--- config.mk ---
export PLATFORM = asap7
export DESIGN_NAME = fp_pow_int_ctrl
export DESIGN_NICKNAME = d
export VERILOG_FILES = /design/src/rtl/fp32_pkg.sv /design/src/rtl/fp_pow_int_ctrl.sv
export SDC_FILE = /design/constraint.sdc
export NUM_CORES = 1
export LEC_CHECK = 0
export BUFFER_PORTS_ARGS = -buffer_cell BUFx3_ASAP7_75t_R
export CAP_MARGIN = 20
export CORE_MARGIN = 1
export CORE_UTILIZATION = 51
export CORNER = TC
export DETAILED_ROUTE_END_ITERATION = 16
export HOLD_SLACK_MARGIN = 12.0
export PLACE_DENSITY = 0.78
export SLEW_MARGIN = 25
export SYNTH_ARGS = -nofsm -noshare
export SYNTH_HDL_FRONTEND = slang
export SYNTH_SLANG_ARGS = --single-unit
--- constraint.sdc ---
# times in ps, capacitances in fF
create_clock -name clk -period 280 [get_ports clk]
set_input_delay 28 -clock clk [delete_from_list [all_inputs] [get_ports clk]]
set_output_delay 28 -clock clk [all_outputs]
set_load 1 [all_outputs]
--- src/rtl/fp32_pkg.sv ---
// Shared FP32 constants and the state encoding for the integer-power sequencer.
// Imported by the controller and by anything that drives the shared multiplier.
package fp32_pkg;

  localparam logic [31:0] FP_ONE  = 32'h3F80_0000;
  localparam logic [31:0] FP_ZERO = 32'h0000_0000;
  localparam logic [31:0] FP_QNAN = 32'h7FC0_0000;

  typedef enum logic [2:0] {
    IDLE    = 3'd0,
    CHK     = 3'd1,
    ISSUE_R = 3'd2,
    WAIT_R  = 3'd3,
    ISSUE_S = 3'd4,
    WAIT_S  = 3'd5,
    FIN     = 3'd6
  } pow_state_e;

endpackage

--- src/rtl/fp_pow_int_ctrl.sv ---
// Right-to-left square-and-multiply sequencer computing base^n (FP32 base, unsigned n).
// Every multiply is issued over req/ack to one shared external FP32 multiplier.
module fp_pow_int_ctrl
  import fp32_pkg::*;
#(
  parameter int          N_W    = 8,
  parameter logic [31:0] ONE_FP = FP_ONE
) (
  input  logic           clk,
  input  logic           rst_n,
  input  logic           start,
  input  logic [31:0]    base,
  input  logic [N_W-1:0] n,
  output logic           busy,
  output logic           done,
  output logic [31:0]    out,
  output logic [3:0]     mul_cnt,
  output logic           mul_req,
  output logic [31:0]    mul_a,
  output logic [31:0]    mul_b,
  input  logic           mul_ack,
  input  logic [31:0]    mul_res
);

  pow_state_e     state_q, state_d;
  logic [31:0]    r_q, r_d;
  logic [31:0]    s_q, s_d;
  logic [N_W-1:0] e_q, e_d;
  logic           busy_q, busy_d;
  logic           done_q, done_d;
  logic [31:0]    out_q, out_d;
  logic [3:0]     cnt_q, cnt_d;
  logic           req_q, req_d;
  logic [31:0]    a_q, a_d;
  logic [31:0]    b_q, b_d;

  logic           e_gt_one;

  assign e_gt_one = (e_q > N_W'(1));

  always_comb begin
    state_d = state_q;
    r_d     = r_q;
    s_d     = s_q;
    e_d     = e_q;
    busy_d  = busy_q;
    done_d  = 1'b0;
    out_d   = out_q;
    cnt_d   = cnt_q;
    req_d   = req_q;
    a_d     = a_q;
    b_d     = b_q;

    unique case (state_q)
      IDLE: begin
        if (start) begin
          r_d     = ONE_FP;
          s_d     = base;
          e_d     = n;
          cnt_d   = 4'd0;
          busy_d  = 1'b1;
          state_d = (n == '0) ? FIN : CHK;
        end
      end

      CHK: begin
        if (e_q[0]) begin
          state_d = ISSUE_R;
        end else if (e_gt_one) begin
          state_d = ISSUE_S;
        end else begin
          state_d = FIN;
        end
      end

      ISSUE_R: begin
        req_d   = 1'b1;
        a_d     = r_q;
        b_d     = s_q;
        cnt_d   = cnt_q + 4'd1;
        state_d = WAIT_R;
      end

      // Once the result absorbs its factor, the last bit skips CHK; the
      // trailing square would be wasted so it is never issued.
      WAIT_R: begin
        if (mul_ack) begin
          r_d   = mul_res;
          req_d = 1'b0;
          if (e_gt_one) begin
            state_d = ISSUE_S;
          end else begin
            e_d     = e_q >> 1;
            state_d = FIN;
          end
        end
      end

      ISSUE_S: begin
        req_d   = 1'b1;
        a_d     = s_q;
        b_d     = s_q;
        cnt_d   = cnt_q + 4'd1;
        state_d = WAIT_S;
      end

      WAIT_S: begin
        if (mul_ack) begin
          s_d     = mul_res;
          e_d     = e_q >> 1;
          req_d   = 1'b0;
          state_d = CHK;
        end
      end

      FIN: begin
        out_d   = r_q;
        done_d  = 1'b1;
        busy_d  = 1'b0;
        state_d = IDLE;
      end

      default: begin
        state_d = IDLE;
        req_d   = 1'b0;
        busy_d  = 1'b0;
      end
    endcase
  end

  always_ff @(posedge clk or negedge rst_n) begin
    if (!rst_n) begin
      state_q <= IDLE;
      r_q     <= FP_ZERO;
      s_q     <= FP_ZERO;
      e_q     <= '0;
      busy_q  <= 1'b0;
      done_q  <= 1'b0;
      out_q   <= FP_ZERO;
      cnt_q   <= 4'd0;
      req_q   <= 1'b0;
      a_q     <= FP_ZERO;
      b_q     <= FP_ZERO;
    end else begin
      state_q <= state_d;
      r_q     <= r_d;
      s_q     <= s_d;
      e_q     <= e_d;
      busy_q  <= busy_d;
      done_q  <= done_d;
      out_q   <= out_d;
      cnt_q   <= cnt_d;
      req_q   <= req_d;
      a_q     <= a_d;
      b_q     <= b_d;
    end
  end

  assign busy    = busy_q;
  assign done    = done_q;
  assign out     = out_q;
  assign mul_cnt = cnt_q;
  assign mul_req = req_q;
  assign mul_a   = a_q;
  assign mul_b   = b_q;

endmodule

--- asap7_excerpts/config.mk ---
# Excerpt of asap7/config.mk
# A value set with ?= is a default, which the design's own settings replace.
export DONT_USE_CELLS          = *x1p*_ASAP7* *xp*_ASAP7*
export DONT_USE_CELLS          += SDF* ICG*
export IO_PLACER_H             ?= M4
export IO_PLACER_V             ?= M5
export PLACE_DENSITY ?= 0.60
export MIN_ROUTING_LAYER       ?= M2
export MIN_CLK_ROUTING_LAYER   ?= M4
export MAX_ROUTING_LAYER       ?= M7
--- asap7_excerpts/tech.lef ---
# Excerpt of asap7/lef/asap7_tech_1x_201209.lef
LAYER M1
  TYPE ROUTING ;
  DIRECTION VERTICAL ;
  PITCH 0.036 ;
  WIDTH 0.018 ;
END M1
LAYER M2
  TYPE ROUTING ;
  DIRECTION HORIZONTAL ;
  WIDTH 0.018 ;
  PITCH 0.045 0.036 ;
END M2
LAYER M3
  TYPE ROUTING ;
  DIRECTION VERTICAL ;
  PITCH 0.036 ;
  WIDTH 0.018 ;
END M3
LAYER M4
  TYPE ROUTING ;
  DIRECTION HORIZONTAL ;
  PITCH 0.048 ;
  WIDTH 0.024 ;
END M4
LAYER M5
  TYPE ROUTING ;
  DIRECTION VERTICAL ;
  PITCH 0.048 ;
  WIDTH 0.024 ;
END M5
LAYER M6
  TYPE ROUTING ;
  DIRECTION HORIZONTAL ;
  PITCH 0.064 ;
  WIDTH 0.032 ;
END M6
LAYER M7
  TYPE ROUTING ;
  DIRECTION VERTICAL ;
  PITCH 0.064 ;
  WIDTH 0.032 ;
  TYPE ROUTING ;
  DIRECTION VERTICAL ;
END M7
# Excerpt of asap7/lef/asap7sc7p5t_28_R_1x_220121a.lef
SITE asap7sc7p5t
  CLASS CORE ;
  SIZE 0.054 BY 0.270 ;
END asap7sc7p5t
--- asap7_excerpts/setRC.tcl ---
# Excerpt of asap7/setRC.tcl
# kohm/um and fF/um, for estimates until the routed wires are extracted.
set_layer_rc -layer M2 -resistance 4.62311E-02 -capacitance 1.84542E-01
set_layer_rc -layer M3 -resistance 3.63251E-02 -capacitance 1.53955E-01
set_layer_rc -layer M4 -resistance 2.03083E-02 -capacitance 1.89434E-01
set_layer_rc -layer M5 -resistance 1.93005E-02 -capacitance 1.71593E-01
set_layer_rc -layer M6 -resistance 1.18619E-02 -capacitance 1.76146E-01
set_layer_rc -layer M7 -resistance 1.25311E-02 -capacitance 1.47030E-01
set_wire_rc -signal -resistance 3.23151E-02 -capacitance 1.73323E-01
set_wire_rc -clock -resistance 5.13971E-02 -capacitance 1.44549E-01
--- asap7_excerpts/cells.lib ---
/* An excerpt, not the whole library; the values are those that the flow read. It holds, for a
   selection of cell families, the type with the most instances after synthesis (run 1). It also
   covers part of the worst setup path after layout (run 1). Some of that path's arcs have their
   delay table, with only the index points near the path's slews and loads. Where several tables fit
   an arc's edges, the slowest sets its delay; tables that set no delay on this path are left out.
   All files have the units and conditions of the first. Everything else is left out. */
/* asap7/lib/NLDM/asap7sc7p5t_AO_RVT_TT_nldm_211120.lib.gz */
library (asap7sc7p5t_AO_RVT_TT_nldm_211120) {
  delay_model : table_lookup;
  capacitive_load_unit (1,ff);
  leakage_power_unit : "1pW";
  time_unit : "1ps";
  voltage_unit : "1V";
  nom_temperature : 25;
  nom_voltage : 0.7;
  operating_conditions (PVT_0P7V_25C) {
    process : 1;
    temperature : 25;
    voltage : 0.7;
  }
  lu_table_template (delay_template_7x7_x1) {
    variable_1 : input_net_transition;
    variable_2 : total_output_net_capacitance;
  }
  cell (AO21x1_ASAP7_75t_R) {
    area : 0.08748;
    leakage_power () {
      value : 121.333;
    }
    pin (Y) {
      direction : output;
      function : "(A1 * A2) + (B)";
      timing () {
        related_pin : "B";
        timing_sense : positive_unate;
        timing_type : combinational;
        when : "(!A1 * A2)";
        cell_fall (delay_template_7x7_x1) {
          index_1 ("10, 20, 40");
          index_2 ("0.72, 1.44, 2.88");
          values ( \
            "22.0584, 25.1099, 30.3734", \
            "24.6174, 27.6486, 32.9208", \
            "28.9417, 32.0751, 37.433" \
          );
        }
      }
    }
    pin (A1) {
      direction : input;
      capacitance : 0.556025;
    }
    pin (A2) {
      direction : input;
      capacitance : 0.57002;
    }
    pin (B) {
      direction : input;
      capacitance : 0.570737;
    }
  }
}
/* asap7/lib/NLDM/asap7sc7p5t_INVBUF_RVT_TT_nldm_220122.lib.gz */
library (asap7sc7p5t_INVBUF_RVT_TT_nldm_211120) {
  lu_table_template (delay_template_7x7_x1) {
    variable_1 : input_net_transition;
    variable_2 : total_output_net_capacitance;
  }
  cell (BUFx12f_ASAP7_75t_R) {
    area : 0.26244;
    pin (Y) {
      direction : output;
      function : "A";
      timing () {
        related_pin : "A";
        timing_sense : positive_unate;
        timing_type : combinational;
        cell_fall (delay_template_7x7_x1) {
          index_1 ("20, 40");
          index_2 ("23.04, 46.08");
          values ( \
            "27.9103, 34.9016", \
            "34.0631, 41.1239" \
          );
        }
      }
    }
    pin (A) {
      direction : input;
      capacitance : 2.34288;
    }
  }
  cell (BUFx6f_ASAP7_75t_R) {
    area : 0.1458;
    pin (Y) {
      direction : output;
      function : "A";
      timing () {
        related_pin : "A";
        timing_sense : positive_unate;
        timing_type : combinational;
        cell_fall (delay_template_7x7_x1) {
          index_1 ("20, 40");
          index_2 ("5.76, 11.52, 23.04");
          values ( \
            "23.4789, 27.2467, 33.9522", \
            "29.6023, 33.501, 40.2615" \
          );
        }
      }
    }
    pin (A) {
      direction : input;
      capacitance : 1.20287;
    }
  }
  cell (INVx1_ASAP7_75t_R) {
    area : 0.04374;
    leakage_power () {
      value : 51.1588;
    }
    pin (Y) {
      direction : output;
      function : "!A";
    }
    pin (A) {
      direction : input;
      capacitance : 0.619928;
    }
  }
}
/* asap7/lib/NLDM/asap7sc7p5t_OA_RVT_TT_nldm_211120.lib.gz */
library (asap7sc7p5t_OA_RVT_TT_nldm_211120) {
  lu_table_template (delay_template_7x7_x1) {
    variable_1 : input_net_transition;
    variable_2 : total_output_net_capacitance;
  }
  cell (OA211x2_ASAP7_75t_R) {
    area : 0.11664;
    pin (Y) {
      direction : output;
      function : "(A1 * B * C) + (A2 * B * C)";
      timing () {
        related_pin : "B";
        timing_sense : positive_unate;
        timing_type : combinational;
        when : "(A1 * A2 * C)";
        cell_fall (delay_template_7x7_x1) {
          index_1 ("20, 40, 80");
          index_2 ("1.44, 2.88");
          values ( \
            "40.1358, 44.159", \
            "47.7278, 51.6978", \
            "61.6576, 65.7377" \
          );
        }
      }
    }
    pin (A1) {
      direction : input;
      capacitance : 0.488092;
    }
    pin (A2) {
      direction : input;
      capacitance : 0.516908;
    }
    pin (B) {
      direction : input;
      capacitance : 0.393812;
    }
    pin (C) {
      direction : input;
      capacitance : 0.404454;
    }
  }
  cell (OA21x2_ASAP7_75t_R) {
    area : 0.10206;
    leakage_power () {
      value : 177.822;
    }
    pin (Y) {
      direction : output;
      function : "(A1 * B) + (A2 * B)";
    }
    pin (A1) {
      direction : input;
      capacitance : 0.554684;
    }
    pin (A2) {
      direction : input;
      capacitance : 0.584891;
    }
    pin (B) {
      direction : input;
      capacitance : 0.572654;
    }
  }
}
/* asap7/lib/NLDM/asap7sc7p5t_SEQ_RVT_TT_nldm_220123.lib */
library (asap7sc7p5t_SEQ_RVT_TT_nldm_220123) {
  lu_table_template (delay_template_7x7) {
    variable_1 : input_net_transition;
    variable_2 : total_output_net_capacitance;
  }
  cell (DFFASRHQNx1_ASAP7_75t_R) {
    area : 0.37908;
    leakage_power () {
      value : 288.555;
    }
    pin (QN) {
      direction : output;
      function : "IQN";
      timing () {
        related_pin : "CLK";
        timing_sense : non_unate;
        timing_type : rising_edge;
        cell_fall (delay_template_7x7) {
          index_1 ("5, 10, 20, 40");
          index_2 ("1.44, 2.88");
          values ( \
            "58.133, 67.2161", \
            "59.8579, 68.9454", \
            "63.2169, 72.3062", \
            "68.8819, 77.9739" \
          );
        }
      }
    }
    pin (CLK) {
      direction : input;
      capacitance : 0.462899;
    }
    pin (D) {
      direction : input;
      capacitance : 0.561679;
    }
    pin (RESETN) {
      direction : input;
      capacitance : 0.73979;
    }
    pin (SETN) {
      direction : input;
      capacitance : 1.07945;
    }
    ff (IQN,IQNN) {
      clear : "!SETN";
      clocked_on : "CLK";
      next_state : "!D";
      preset : "!RESETN";
    }
  }
}
/* asap7/lib/NLDM/asap7sc7p5t_SIMPLE_RVT_TT_nldm_211120.lib.gz */
library (asap7sc7p5t_SIMPLE_RVT_TT_nldm_211120) {
  lu_table_template (delay_template_7x7_x1) {
    variable_1 : input_net_transition;
    variable_2 : total_output_net_capacitance;
  }
  cell (NAND2x1_ASAP7_75t_R) {
    area : 0.08748;
    leakage_power () {
      value : 91.2355;
    }
    pin (Y) {
      direction : output;
      function : "(!A) + (!B)";
    }
    pin (A) {
      direction : input;
      capacitance : 0.990183;
    }
    pin (B) {
      direction : input;
      capacitance : 0.990331;
    }
  }
  cell (NOR2x2_ASAP7_75t_R) {
    area : 0.1458;
    pin (Y) {
      direction : output;
      function : "(!A * !B)";
      timing () {
        related_pin : "A";
        timing_sense : negative_unate;
        timing_type : combinational;
        cell_fall (delay_template_7x7_x1) {
          index_1 ("20, 40, 80");
          index_2 ("5.76, 11.52");
          values ( \
            "21.2654, 30.7164", \
            "27.9938, 37.7915", \
            "37.7358, 50.7992" \
          );
        }
      }
    }
    pin (A) {
      direction : input;
      capacitance : 1.93079;
    }
    pin (B) {
      direction : input;
      capacitance : 2.05083;
    }
  }
  cell (XNOR2x1_ASAP7_75t_R) {
    area : 0.17496;
    pin (Y) {
      direction : output;
      function : "(A * B) + (!A * !B)";
      timing () {
        related_pin : "A";
        timing_sense : negative_unate;
        timing_type : combinational;
        when : "!B";
        cell_rise (delay_template_7x7_x1) {
          index_1 ("10, 20, 40");
          index_2 ("2.88, 5.76");
          values ( \
            "20.2449, 31.4337", \
            "23.5471, 34.9191", \
            "30.1788, 41.5299" \
          );
        }
      }
    }
    pin (A) {
      direction : input;
      capacitance : 1.51956;
    }
    pin (B) {
      direction : input;
      capacitance : 1.51635;
    }
  }
}
# [The excerpt's cells in the synthesized netlist (run 1)]
[synth_cell_usage] cell="DFFASRHQNx1" n=178 total_area_um2=67.476
[synth_cell_usage] cell="INVx1" n=150 total_area_um2=6.561
[synth_cell_usage] cell="AO21x1" n=112 total_area_um2=9.798
[synth_cell_usage] cell="OA21x2" n=97 total_area_um2=9.900
[synth_cell_usage] cell="NAND2x1" n=81 total_area_um2=7.086
[synth_cell_usage] cell="OA211x2" n=34 total_area_um2=3.966
[synth_cell_usage] cell="XNOR2x1" n=1 total_area_um2=0.175
[synth_cell_usage] cell="BUFx6f" n=1 total_area_um2=0.146
[synth_cell_usage] cell="NOR2x2" n=1 total_area_um2=0.146
[synth_cell_usage] cell="types not in the excerpt (21)" n=236 total_area_um2=21.680
[synth_cell_usage] cell="all cells" n=891 total_area_um2=126.933

# [Cell delays on the worst setup path of the routed design (run 1)]
# With extracted wires. A load is pins plus wire; the timer also models wire resistance, so a delay can differ from the table's value at that load.
[layout_path_start] path_kind="flip-flop to flip-flop" launch_clk_at_ps=84.6
[layout_arcs] cell="DFFASRHQNx1" pins="CLK to QN" edges="rise to fall" input_wire_delay_ps=0.0 input_slew_ps=17.5 load_fF=2.02 cell_delay_ps=65.9
[layout_arcs] cell="BUFx6f" pins="A to Y" edges="fall to fall" input_wire_delay_ps=0.2 input_slew_ps=32.6 load_fF=7.98 cell_delay_ps=28.4
[layout_arcs] cell="XNOR2x1" pins="A to Y" edges="fall to rise" input_wire_delay_ps=1.2 input_slew_ps=15.6 load_fF=4.73 cell_delay_ps=29.1
[layout_arcs] cell="NOR2x2" pins="A to Y" edges="rise to fall" input_wire_delay_ps=0.7 input_slew_ps=49.1 load_fF=6.02 cell_delay_ps=30.6
[layout_arcs] cell="BUFx12f" pins="A to Y" edges="fall to fall" input_wire_delay_ps=0.3 input_slew_ps=33.6 load_fF=30.06 cell_delay_ps=28.6
[layout_arcs] cell="OA211x2" pins="B to Y" edges="fall to fall" input_wire_delay_ps=15.2 input_slew_ps=53.3 load_fF=0.73 cell_delay_ps=50.4
[layout_arcs] cell="AO21x1" pins="B to Y" edges="fall to fall" input_wire_delay_ps=0.1 input_slew_ps=13.2 load_fF=0.62 cell_delay_ps=22.4
[layout_capture] t_arrival_ps=357.6 t_required_ps=355.5 slack_ps=-2.2

==> qor.yml, run 1 <==
clock_network:
  clock_latency_ps: 85
  cts_buffers: 17
  cts_max_path_buffers: 2
  htreeDepth: 4
  cts_tree: "built"
  clk_pin_slew_worst_paths_ps: 18
  cts-root-buf: "BUFx4"
  cts_num_sinks: 178
grt:
  grt_start_max_net_pins: 50
  grt_pass1_vias: 9512
  grtUsageTotal: 0.1149
  grt_pass1_wl_um: 4757
  grt_overflow_total: 0
hold_path:
  hold_path_class: "in -> reg"
  min_path_cells: 5
  hold_start: "base[8]"
routing:
  drcViolationCount: 0
  highest_layer: "M5"
  firstDrtPassIters: 4
  wl_m2_um: 1019
  route.m3.wl_um: 1534
  postRouteWirelength_um: 3052
  detail-route-antenna-nets: 0
  drt_iter0_drc: 292
  wl_per_cell_um: 1.921
  vias: 10440
  viasPerCell: 6.567
  m4WireLength_um: 411
power_and_ir_drop:
  p_int_w: 0.002749
  p_per_area_nw_per_um2: 24390
  p_leak_nw: 132.0
  p_sw_w: 0.001540
  peakVddDrop_mv: 10.56
  p_clk_frac: 0.149
  p_seq_frac: 0.342
  sw_frac_of_total: 0.3590
  pwr-share-comb: 0.509
finish:
  areaGrowthSynthToFinish_pct: 38.54
  final_core_util: 0.7146
  n_antenna_cell: 0
  drive_gt1_frac: 0.4155
  layout.nets: 1536
  finalInstanceArea_um2: 175.8
timing:
  slew_headroom: 0.7490
  fmax_mhz: 3544
  hold_viol: 0
  tightestPinTransition_ps: 80.31
  finalSetupViolCount: 9
  fin_worst_skew_ps: 6.262
  slew_viol_final: 0
  rsz0062_at_grt: "yes"
  fin_crit_sh: 1.008
  period_needed_ps: 282.2
  finalWorstSetupSlack_ps: -2.151
worst_setup_path:
  slowest_stage: "DFFASRHQNx1"
  worstReg2RegStart: "state_q[2]$_DFFE_PN0P_"
  required_ps: 355
  path_cells: "BUFx6f -> XNOR2x1 -> NOR2x2 -> BUFx12f -> OA211x2 -> AO21x1"
  cp_num_cells: 6
  cp_top_family: "compound AO/OA/AOI/OAI gates"
  critPathBufInv: 2
  crit_path_max_fanout: 37
  ff2ff_setup_slack_ps: -2
  cp.arrival_ps: 358
  start_kind: "register"
  endpoint_kind: "register"
  path_class: "reg -> reg"
  critPathLaunch: "state_q[2]$_DFFE_PN0P_"
  cpPeakStageDelay_ps: 66
  reg2reg_depth: 6
place:
  dpl-instance-area_um2: 153.7
  hpwl_um: 2082
  place_congestion: 0.5482
  io_buffers: 178
floorplanning:
  num_rows: 58
  start_util: 0.5158
  die-area_um2: 316.0
  die_h_um: 17.78
  core_region_area_um2: 246.1
  die_x_um: 17.78
  io_pins: 179
yosys:
  synth_area_um2: 126.9
  synth_cell_types: 30
  ys.warnings.count: 1
  synth_cells: 891
  synth_area_per_cell_um2: 0.1425
  ys_seq_area_frac: 0.5316
  synth_seq_cells: 178
run:
  drv_cap: 0
status:
  violations: "setup timing"
  status: "finished with violations"
flip-flops by register name (all words and copies together), names as in the netlist:
register / flops
busy: 1
done: 1
e_q: 8
mul_a: 32
mul_b: 32
mul_cnt: 4
mul_req: 1
out: 32
r_q: 32
s_q: 32
state_q: 3
Yosys cell counts:
| library cell | n | area [um2] |
|---|---|---|
| XNOR2x1 | 1 | 0.1750 |
| BUFx3 | 9 | 0.7873 |
| OR3x1 | 32 | 2.799 |
| NAND2x1 | 81 | 7.086 |
| AND3x1 | 36 | 3.149 |
| BUFx6f | 1 | 0.1458 |
| AND2x2 | 5 | 0.4374 |
| AO21x2 | 2 | 0.2041 |
| OR5x1 | 1 | 0.1166 |
| INVx1 | 150 | 6.561 |
| NAND2x2 | 2 | 0.2916 |
| OR2x2 | 3 | 0.2624 |
| NOR2x1 | 36 | 3.149 |
| OA211x2 | 34 | 3.966 |
| AND4x1 | 9 | 0.9185 |
| TIEHIx1 | 1 | 0.04374 |
| AO22x1 | 1 | 0.1312 |
| BUFx2 | 48 | 3.499 |
| OR4x1 | 2 | 0.2041 |
| INVx2 | 1 | 0.05832 |
| AOI21x1 | 7 | 0.8165 |
| OAI21x1 | 35 | 4.082 |
| AO32x1 | 3 | 0.3499 |
| DFFASRHQNx1 | 178 | 67.48 |
| OA21x2 | 97 | 9.900 |
| BUFx4f | 1 | 0.1166 |
| AO21x1 | 112 | 9.798 |
| AND5x1 | 1 | 0.1166 |
| AOI22x1 | 1 | 0.1458 |
| NOR2x2 | 1 | 0.1458 |
stage by stage:
stage | worst slack, ps | TNS (ps) | instances | total power, W | hold slack [ps]
floorplan | -3.641 | -3.641 | 1068 | 0.002969 | 6.837
global placement | 2.899 | 0 | 1341 | 0.003512 | 46.64
detailed placement | -0.7238 | -1.654 | 1341 | 0.003542 | 46.23
CTS | 4.907 | 0 | 1568 | 0.004247 | 12.30
global route | -5.215 | -34.78 | 1589 | 0.004427 | 12.00
finish | -2.151 | -14.54 | 1589 | 0.004289 | 16.34
logic make-up (layout without fill, tap and decap cells):
family,after synthesis,count (layout),synth area share
flip-flops,178,178,0.5316
AO/OA/AOI/OAI,292,292,0.2316
buffers and inverters,210,615,0.08799
other,1,178,0.0003446
AND/OR/NAND/NOR,209,209,0.1471
XOR/XNOR,1,1,0.001378
worst min-delay path: stages:
cell and delay (ps):
BUFx2 15, BUFx3 16, BUFx2 17, AO21x1 19
AO21x1 19
layout make-up:
class / count / area, um2
Clock buffer: 24 / 4.622
Clock inverter: 8 / 0.9914
Fill cell: 1160 / 70.23
Inverter: 151 / 6.619
Multi-Input combinational cell: 502 / 48.33
Sequential cell: 178 / 67.48
Tap cell: 116 / 3.383
Tie cell: 178 / 7.786
Timing Repair Buffer: 432 / 36.64
routing by layer:
layer | vias to the layer above | GRT usage
M1 | 3862 | -
M2 | 5582 | 0.2713
M3 | 876 | 0.2366
M4 | 115 | 0.02956
M5 | 0 | 0.02688
M6 | 0 | 0
M7 | - | 0
what timing repair did:
item	CTS	global route
pin swaps	0	8
endpoints found under the hold margin	175	17
setup buffers	2	5
hold buffers	193	13
resized for setup	0	8
endpoints found under the setup margin	23	52
cloned	0	1
power by group through the flow:
| stage | sequential (W) | clock, W | combinational, W |
|---|---|---|---|
| 4_1_cts | 0.00147 | 0.000645 | 0.00214 |
| 3_5_place_dp | 0.00148 | 0 | 0.00206 |
| 6_report | 0.00146 | 0.000640 | 0.00218 |
| 2_1_floorplan | 0.00146 | 0 | 0.00151 |
| 3_3_place_gp | 0.00148 | 0 | 0.00203 |
| 5_1_grt | 0.00148 | 0.000666 | 0.00228 |
path summary, 6_finish.rpt:
path,end
max in group asynchronous,state_q[0]$_DFFE_PN0P_
min in group asynchronous,mul_a[11]$_DFFE_PN0P_
setup / recovery,mul_a[14]$_DFFE_PN0P_
hold / removal,s_q[8]$_DFFE_PN0P_
hold reg to reg,busy$_DFFE_PN0P_
setup reg to reg,mul_a[14]$_DFFE_PN0P_
cells in the final DEF, fill, tap and decap left out, drive strengths merged:
cell type | synthesis | final
AND4 | 9 | 9
OR3 | 32 | 32
XNOR2 | 1 | 1
AND2 | 5 | 5
AOI21 | 7 | 7
CKINVDC | 0 | 1
NOR2 | 37 | 37
AND5 | 1 | 1
OA21 | 97 | 97
OA211 | 34 | 34
AO21 | 114 | 114
OAI21 | 35 | 35
AO22 | 1 | 1
OR5 | 1 | 1
AO32 | 3 | 3
AOI22 | 1 | 1
INV | 151 | 158
OR2 | 3 | 3
NAND2 | 83 | 83
AND3 | 36 | 36
OR4 | 2 | 2
DFFASRHQN | 178 | 178
BUF | 59 | 456
TIEHI | 1 | 178
Note: power is estimated with default switching activity, not from simulation.
==> run 2, diff against run 1 <==
--- a/config.mk
+++ b/config.mk
@@ -12,7 +12,8 @@
 export CORNER = TC
 export DETAILED_ROUTE_END_ITERATION = 16
 export HOLD_SLACK_MARGIN = 12.0
-export PLACE_DENSITY = 0.78
+export PLACE_DENSITY_LB_ADDON = 0.25
+export SETUP_SLACK_MARGIN = 15.0
 export SLEW_MARGIN = 25
 export SYNTH_ARGS = -nofsm -noshare
 export SYNTH_HDL_FRONTEND = slang
==> run 2 against run 1 <==
  * The run now ends clean
  * Register-to-register slack better by 10 ps
  * Final area up 3.3%
  * Clock skew up 0.13 ps
  * Sequential share of layout area down 1.2 points
  * Die area unchanged
  * Critical path type unchanged
  * Largest power group unchanged
==> qor.yml, run 2 (synthesized netlist as in run 1, its figures left out) <==
worst_setup_path:
  cp.arrival_ps: 350
  ff2ff_setup_slack_ps: 8
  cpPeakStageDelay_ps: 65
  required_ps: 358
  path_cells: "BUFx6f -> XNOR2x1 -> NOR2x2 -> BUFx6f -> BUFx12f -> OA211x2 -> AO21x1"
  start_kind: "register"
  cp_top_family: "buffers and inverters"
  endpoint_kind: "register"
  critPathBufInv: 3
  crit_path_max_fanout: 14
  worstReg2RegStart: "state_q[2]$_DFFE_PN0P_"
  reg2reg_depth: 7
  slowest_stage: "DFFASRHQNx1"
  worst_path_most_repeated_cell: "BUFx6f"
  timing.rr.end: "mul_a[17]$_DFFE_PN0P_"
  path_class: "reg -> reg"
hold_path:
  min_path_cells: 5
  min_to: "s_q[3]$_DFFE_PN0P_"
  hold_start: "base[3]"
  hold_path_class: "in -> reg"
clock_network:
  htreeDepth: 4
  cts_num_sinks: 178
  clk_pin_slew_worst_paths_ps: 18
  cts_max_path_buffers: 2
  cts_buffers: 17
  cts_tree: "built"
  cts-root-buf: "BUFx4"
  clock_latency_ps: 86
grt:
  grt_overflow_total: 0
  grtUsageTotal: 0.1172
  grt_start_max_net_pins: 49
  grt_pass1_vias: 9744
  grt_pass1_wl_um: 4840
power_and_ir_drop:
  p_seq_frac: 0.323
  p_leak_nw: 143.7
  p_sw_w: 0.001613
  peakVddDrop_mv: 9.271
  p_int_w: 0.002914
  p_clk_frac: 0.139
  sw_frac_of_total: 0.3563
  p_per_area_nw_per_um2: 24920
  pwr-share-comb: 0.537
timing:
  slew_viol_final: 0
  fin_worst_skew_ps: 6.391
  tightestPinTransition_ps: 217.7
  fmax_mhz: 3677
  rsz0062_at_grt: "yes"
  finalSetupViolCount: 0
  period_needed_ps: 272.0
  slew_headroom: 0.3198
  fin_crit_sh: 0.9713
  hold_viol: 0
routing:
  vias: 10680
  drt_iter0_drc: 231
  postRouteWirelength_um: 3241
  detail-route-antenna-nets: 0
  drcViolationCount: 0
  firstDrtPassIters: 6
  wl_per_cell_um: 1.991
  viasPerCell: 6.561
run:
  drv_cap: 0
place:
  io_buffers: 178
  dpl-instance-area_um2: 155.2
  hpwl_um: 2094
  place_congestion: 0.5737
  dp.cells: 1352
finish:
  drive_gt1_frac: 0.4352
  stdcell_count: 1628
  final_common_cell: "BUFx3"
  layout.nets: 1575
  finalInstanceArea_um2: 181.7
  areaGrowthSynthToFinish_pct: 43.12
  n_antenna_cell: 0
  layout_common_cells: "BUFx3, BUFx2, DFFASRHQNx1, TIEHIx1, INVx1"
floorplanning:
  die-area_um2: 316.0
  die_h_um: 17.78
  num_rows: 58
  die_x_um: 17.78
  core_region_area_um2: 246.1
  start_util: 0.5158
  io_pins: 179
status:
  status: "completed"
[run 2: cell types whose count changed in the layout (fill, tap and decap cells not counted), moves of 4 or more]
cell	change
AND2x2	-4
AND2x4	+4
BUFx12f	+4
BUFx2	+5
BUFx3	+16
BUFx6f	+9
BUFx8	-4
[run 2: metrics by stage]
stage               hold slack, ps  power (W)  TNS [ps]  setup slack [ps]    util
global placement             51.97   0.003565         0             14.85  0.6306
floorplan                    6.837   0.002993    -1.506            -1.506       -
finish                       15.33   0.004527         0             8.042  0.7382
detailed placement           51.85   0.003591         0             12.22  0.6306
CTS                          12.21   0.004315         0             11.08  0.7141
global route                 11.75   0.004668         0             3.829  0.7382
[run 2: area by class of cell]
type,count,area [um2]
clock buffers,24,4.476
clock inverters,8,0.8019
fillers,1166,64.41
inverters,151,6.634
multi-input cells,503,49.16
flip-flops and latches,178,67.48
well taps,116,3.383
tie cells,178,7.786
repair buffers,470,41.95
[run 2: worst max-delay path by stage]
stage	slack (ps)	cells past startpoint	start	to
floorplan	-2	7	state_q[2]$_DFFE_PN0P_	e_q[7]$_DFFE_PN0P_
global placement	15	6	state_q[2]$_DFFE_PN0P_	mul_a[1]$_DFFE_PN0P_
detailed placement	12	6	state_q[2]$_DFFE_PN0P_	mul_a[2]$_DFFE_PN0P_
CTS	11	6	state_q[2]$_DFFE_PN0P_	mul_a[13]$_DFFE_PN0P_
global route	4	8	state_q[2]$_DFFE_PN0P_	mul_b[5]$_DFFE_PN0P_
finish	8	7	state_q[2]$_DFFE_PN0P_	mul_a[17]$_DFFE_PN0P_
[run 2: power groups by stage]
stage	Clock (W)	Sequential, W	Combinational, W
after detailed placement	0	0.00148	0.00211
after CTS	0.000634	0.00146	0.00222
after global placement	0	0.00148	0.00209
after floorplan	0	0.00146	0.00153
after global routing	0.000656	0.00148	0.00253
final	0.000631	0.00146	0.00243
[run 2: worst min-delay path, delay by kind of cell]
family                 cells  cell delay, ps
buffers and inverters      3              48
AO/OA/AOI/OAI              2              38
[run 2: timing repair]
item | 4_1_cts | 5_1_grt
hold endpoints to repair | 127 | 13
setup endpoints to repair | 69 | 120
pin swaps | 3 | 24
cloned | 3 | 9
setup buffers | 3 | 22
hold buffers | 194 | 13
resized for setup | 7 | 44
[run 2: routing by layer]
metal  global-route usage  vias to the layer above  wire [um]
M1                      -                     3940          -
M2                 0.2676                     5750       1039
M3                 0.2473                      856       1694
M4                0.03017                      131        401
M5                0.02904                        4        106
M6                      0                        0          0
M7                      0                        -          0
==> run 3, diff against run 2 <==
--- a/config.mk
+++ b/config.mk
@@ -8,7 +8,7 @@
 export BUFFER_PORTS_ARGS = -buffer_cell BUFx3_ASAP7_75t_R
 export CAP_MARGIN = 20
 export CORE_MARGIN = 1
-export CORE_UTILIZATION = 51
+export CORE_UTILIZATION = 45
 export CORNER = TC
 export DETAILED_ROUTE_END_ITERATION = 16
 export HOLD_SLACK_MARGIN = 12.0
==> run 3 against run 2 <==
  * Count of clock-buffer cells in the layout down 6
  * Worst hold slack better by 0.57 ps
  * Sequential cell count unchanged
  * Critical endpoint is now s_q[18]$_DFFE_PN0P_
  * Largest power group unchanged
==> qor.yml, run 3 (synthesized netlist as in run 1, its figures left out) <==
status:
  status: "completed"
timing:
  rsz0062_at_grt: "yes"
  period_needed_ps: 275.8
  tightestPinTransition_ps: 139.8
  finalWorstSetupSlack_ps: 4.179
  finalSetupViolCount: 0
  fin_crit_sh: 0.9851
  hold_viol: 0
  slew_headroom: 0.5631
  fin_worst_skew_ps: 6.064
  slew_viol_final: 0
  fmax_mhz: 3626
finish:
  final_common_cell: "BUFx2"
  fillers: 1359
  layout.nets: 1570
  areaGrowthSynthToFinish_pct: 42.39
  layout_common_cells: "BUFx2, BUFx3, DFFASRHQNx1, TIEHIx1, INVx1"
  drive_gt1_frac: 0.4313
  n_antenna_cell: 0
power_and_ir_drop:
  power_w: 0.004363
  pwr-share-comb: 0.519
  sw_frac_of_total: 0.3677
  p_int_w: 0.002759
  p_seq_frac: 0.335
  p_per_area_nw_per_um2: 24140
  p_clk_frac: 0.146
  p_sw_w: 0.001604
  peakVddDrop_mv: 7.893
  p_leak_nw: 137.4
place:
  place_ws_ps: -0.4522
  io_buffers: 178
  place_congestion: 0.5621
  hpwl_um: 2125
routing:
  detail-route-antenna-nets: 0
  drcViolationCount: 0
  vias: 10590
  postRouteWirelength_um: 3203
  viasPerCell: 6.502
  wl_per_cell_um: 1.966
  firstDrtPassIters: 4
  drt_iter0_drc: 227
clock_network:
  cts_num_sinks: 178
  cts_buffers: 17
  cts_max_path_buffers: 2
  clk_pin_slew_worst_paths_ps: 19
  htreeDepth: 4
  clock_latency_ps: 87
  cts-root-buf: "BUFx4"
  cts_tree: "built"
grt:
  grt_start_max_net_pins: 60
  grtUsageTotal: 0.1107
  grt_pass1_wl_um: 4945
  grt_overflow_total: 0
  grt_pass1_vias: 9883
worst_setup_path:
  worstReg2RegStart: "state_q[2]$_DFFE_PN0P_"
  ff2ff_setup_slack_ps: 4
  path_class: "reg -> reg"
  required_ps: 347
  critPathBufInv: 2
  endpoint_kind: "register"
  cp_top_family: "flip-flops"
  reg2reg_depth: 6
  timing.rr.end: "s_q[18]$_DFFE_PN0P_"
  start_kind: "register"
  cp.arrival_ps: 343
  path_cells: "BUFx6f -> AND2x2 -> AO32x2 -> BUFx10 -> NOR2x1 -> AO21x1"
  slowest_stage: "DFFASRHQNx1"
  crit_path_max_fanout: 28
  cpPeakStageDelay_ps: 66
floorplanning:
  core_region_area_um2: 275.7
  num_rows: 61
  die_h_um: 18.80
  start_util: 0.4604
  die_x_um: 18.80
  io_pins: 179
  die-area_um2: 353.3
hold_path:
  hold_path_class: "in -> async"
run:
  drv_cap: 0
run 3: changes by cell type in the layout (fill, tap and decap cells not counted), moves of 2 or more:
cell	before	now
BUFx2	212	229
BUFx12f	8	2
BUFx6f	25	15
INVx6	3	1
AND2x4	4	1
CKINVDCx5p33	0	3
BUFx3	216	207
AND2x2	1	4
NOR2x2	4	2
CKINVDCx6p67	0	3
run 3: worst max-delay path by stage:
stage               cells past startpoint                    end                    from  slack, ps
floorplan                               7     e_q[7]$_DFFE_PN0P_  state_q[2]$_DFFE_PN0P_         -2
global placement                        6    r_q[10]$_DFFE_PN0P_  state_q[1]$_DFFE_PN0P_          6
detailed placement                      6    r_q[13]$_DFFE_PN0P_  state_q[1]$_DFFE_PN0P_       -0.5
CTS                                     7  mul_b[30]$_DFFE_PN0P_  state_q[2]$_DFFE_PN0P_         13
global route                            6    s_q[17]$_DFFE_PN0P_  state_q[1]$_DFFE_PN0P_          1
finish                                  6    s_q[18]$_DFFE_PN0P_  state_q[2]$_DFFE_PN0P_          4
run 3: area by class of cell:
cell class	count	area [um2]	share of cell area
flip-flops and latches	178	67.48	0.3733
multi-input cells	502	48.54	0.2686
repair buffers	466	40.10	0.2218
tie cells	178	7.786	0.04308
inverters	151	6.619	0.03662
clock buffers	18	3.572	0.01976
well taps	122	3.558	0.01968
clock inverters	14	3.091	0.01710
run 3: worst register-to-register path, stage by stage (launching register included):
cell and delay [ps]:
DFFASRHQNx1 66, BUFx6f 29, AND2x2 30, AO32x2 47, BUFx10 33, NOR2x1 33, AO21x1 19
run 3: power by group through the flow:
stage	logic, W	registers [W]	clock network, W
2_1_floorplan	0.00153	0.00146	0
3_3_place_gp	0.00210	0.00148	0
3_5_place_dp	0.00212	0.00148	0
4_1_cts	0.00222	0.00146	0.000639
5_1_grt	0.00237	0.00148	0.000662
6_report	0.00226	0.00146	0.000638
run 3: timing repair:
| action | in CTS | in global routing |
|---|---|---|
| cloned | 0 | 2 |
| setup buffers | 4 | 7 |
| hold endpoints to repair | 138 | 13 |
| pin swaps | 2 | 11 |
| hold buffers | 217 | 13 |
| endpoints found under the setup margin | 135 | 138 |
run 3: metrics by stage:
stage / utilization / hold WS (ps) / cells / area (um2) / TNS, ps
after floorplan: - / 6.837 / 1068 / 135.2 / -1.506
after global placement: 0.5629 / 50.58 / 1354 / 155.2 / 0
after detailed placement: 0.5629 / 49.86 / 1354 / 155.2 / -1.009
after CTS: 0.6471 / 12.12 / 1607 / 178.4 / 0
after global routing: 0.6555 / 12.02 / 1629 / 180.7 / 0
final: 0.6555 / 15.90 / 1629 / 180.7 / 0
run 3: metal layers:
metal,vias up,routed length [um],GRT usage
M1,3931,-,-
M2,5719,1078,0.2562
M3,812,1590,0.2270
M4,126,434,0.03522
M5,4,99,0.02638
M6,0,0,0
M7,-,0,0
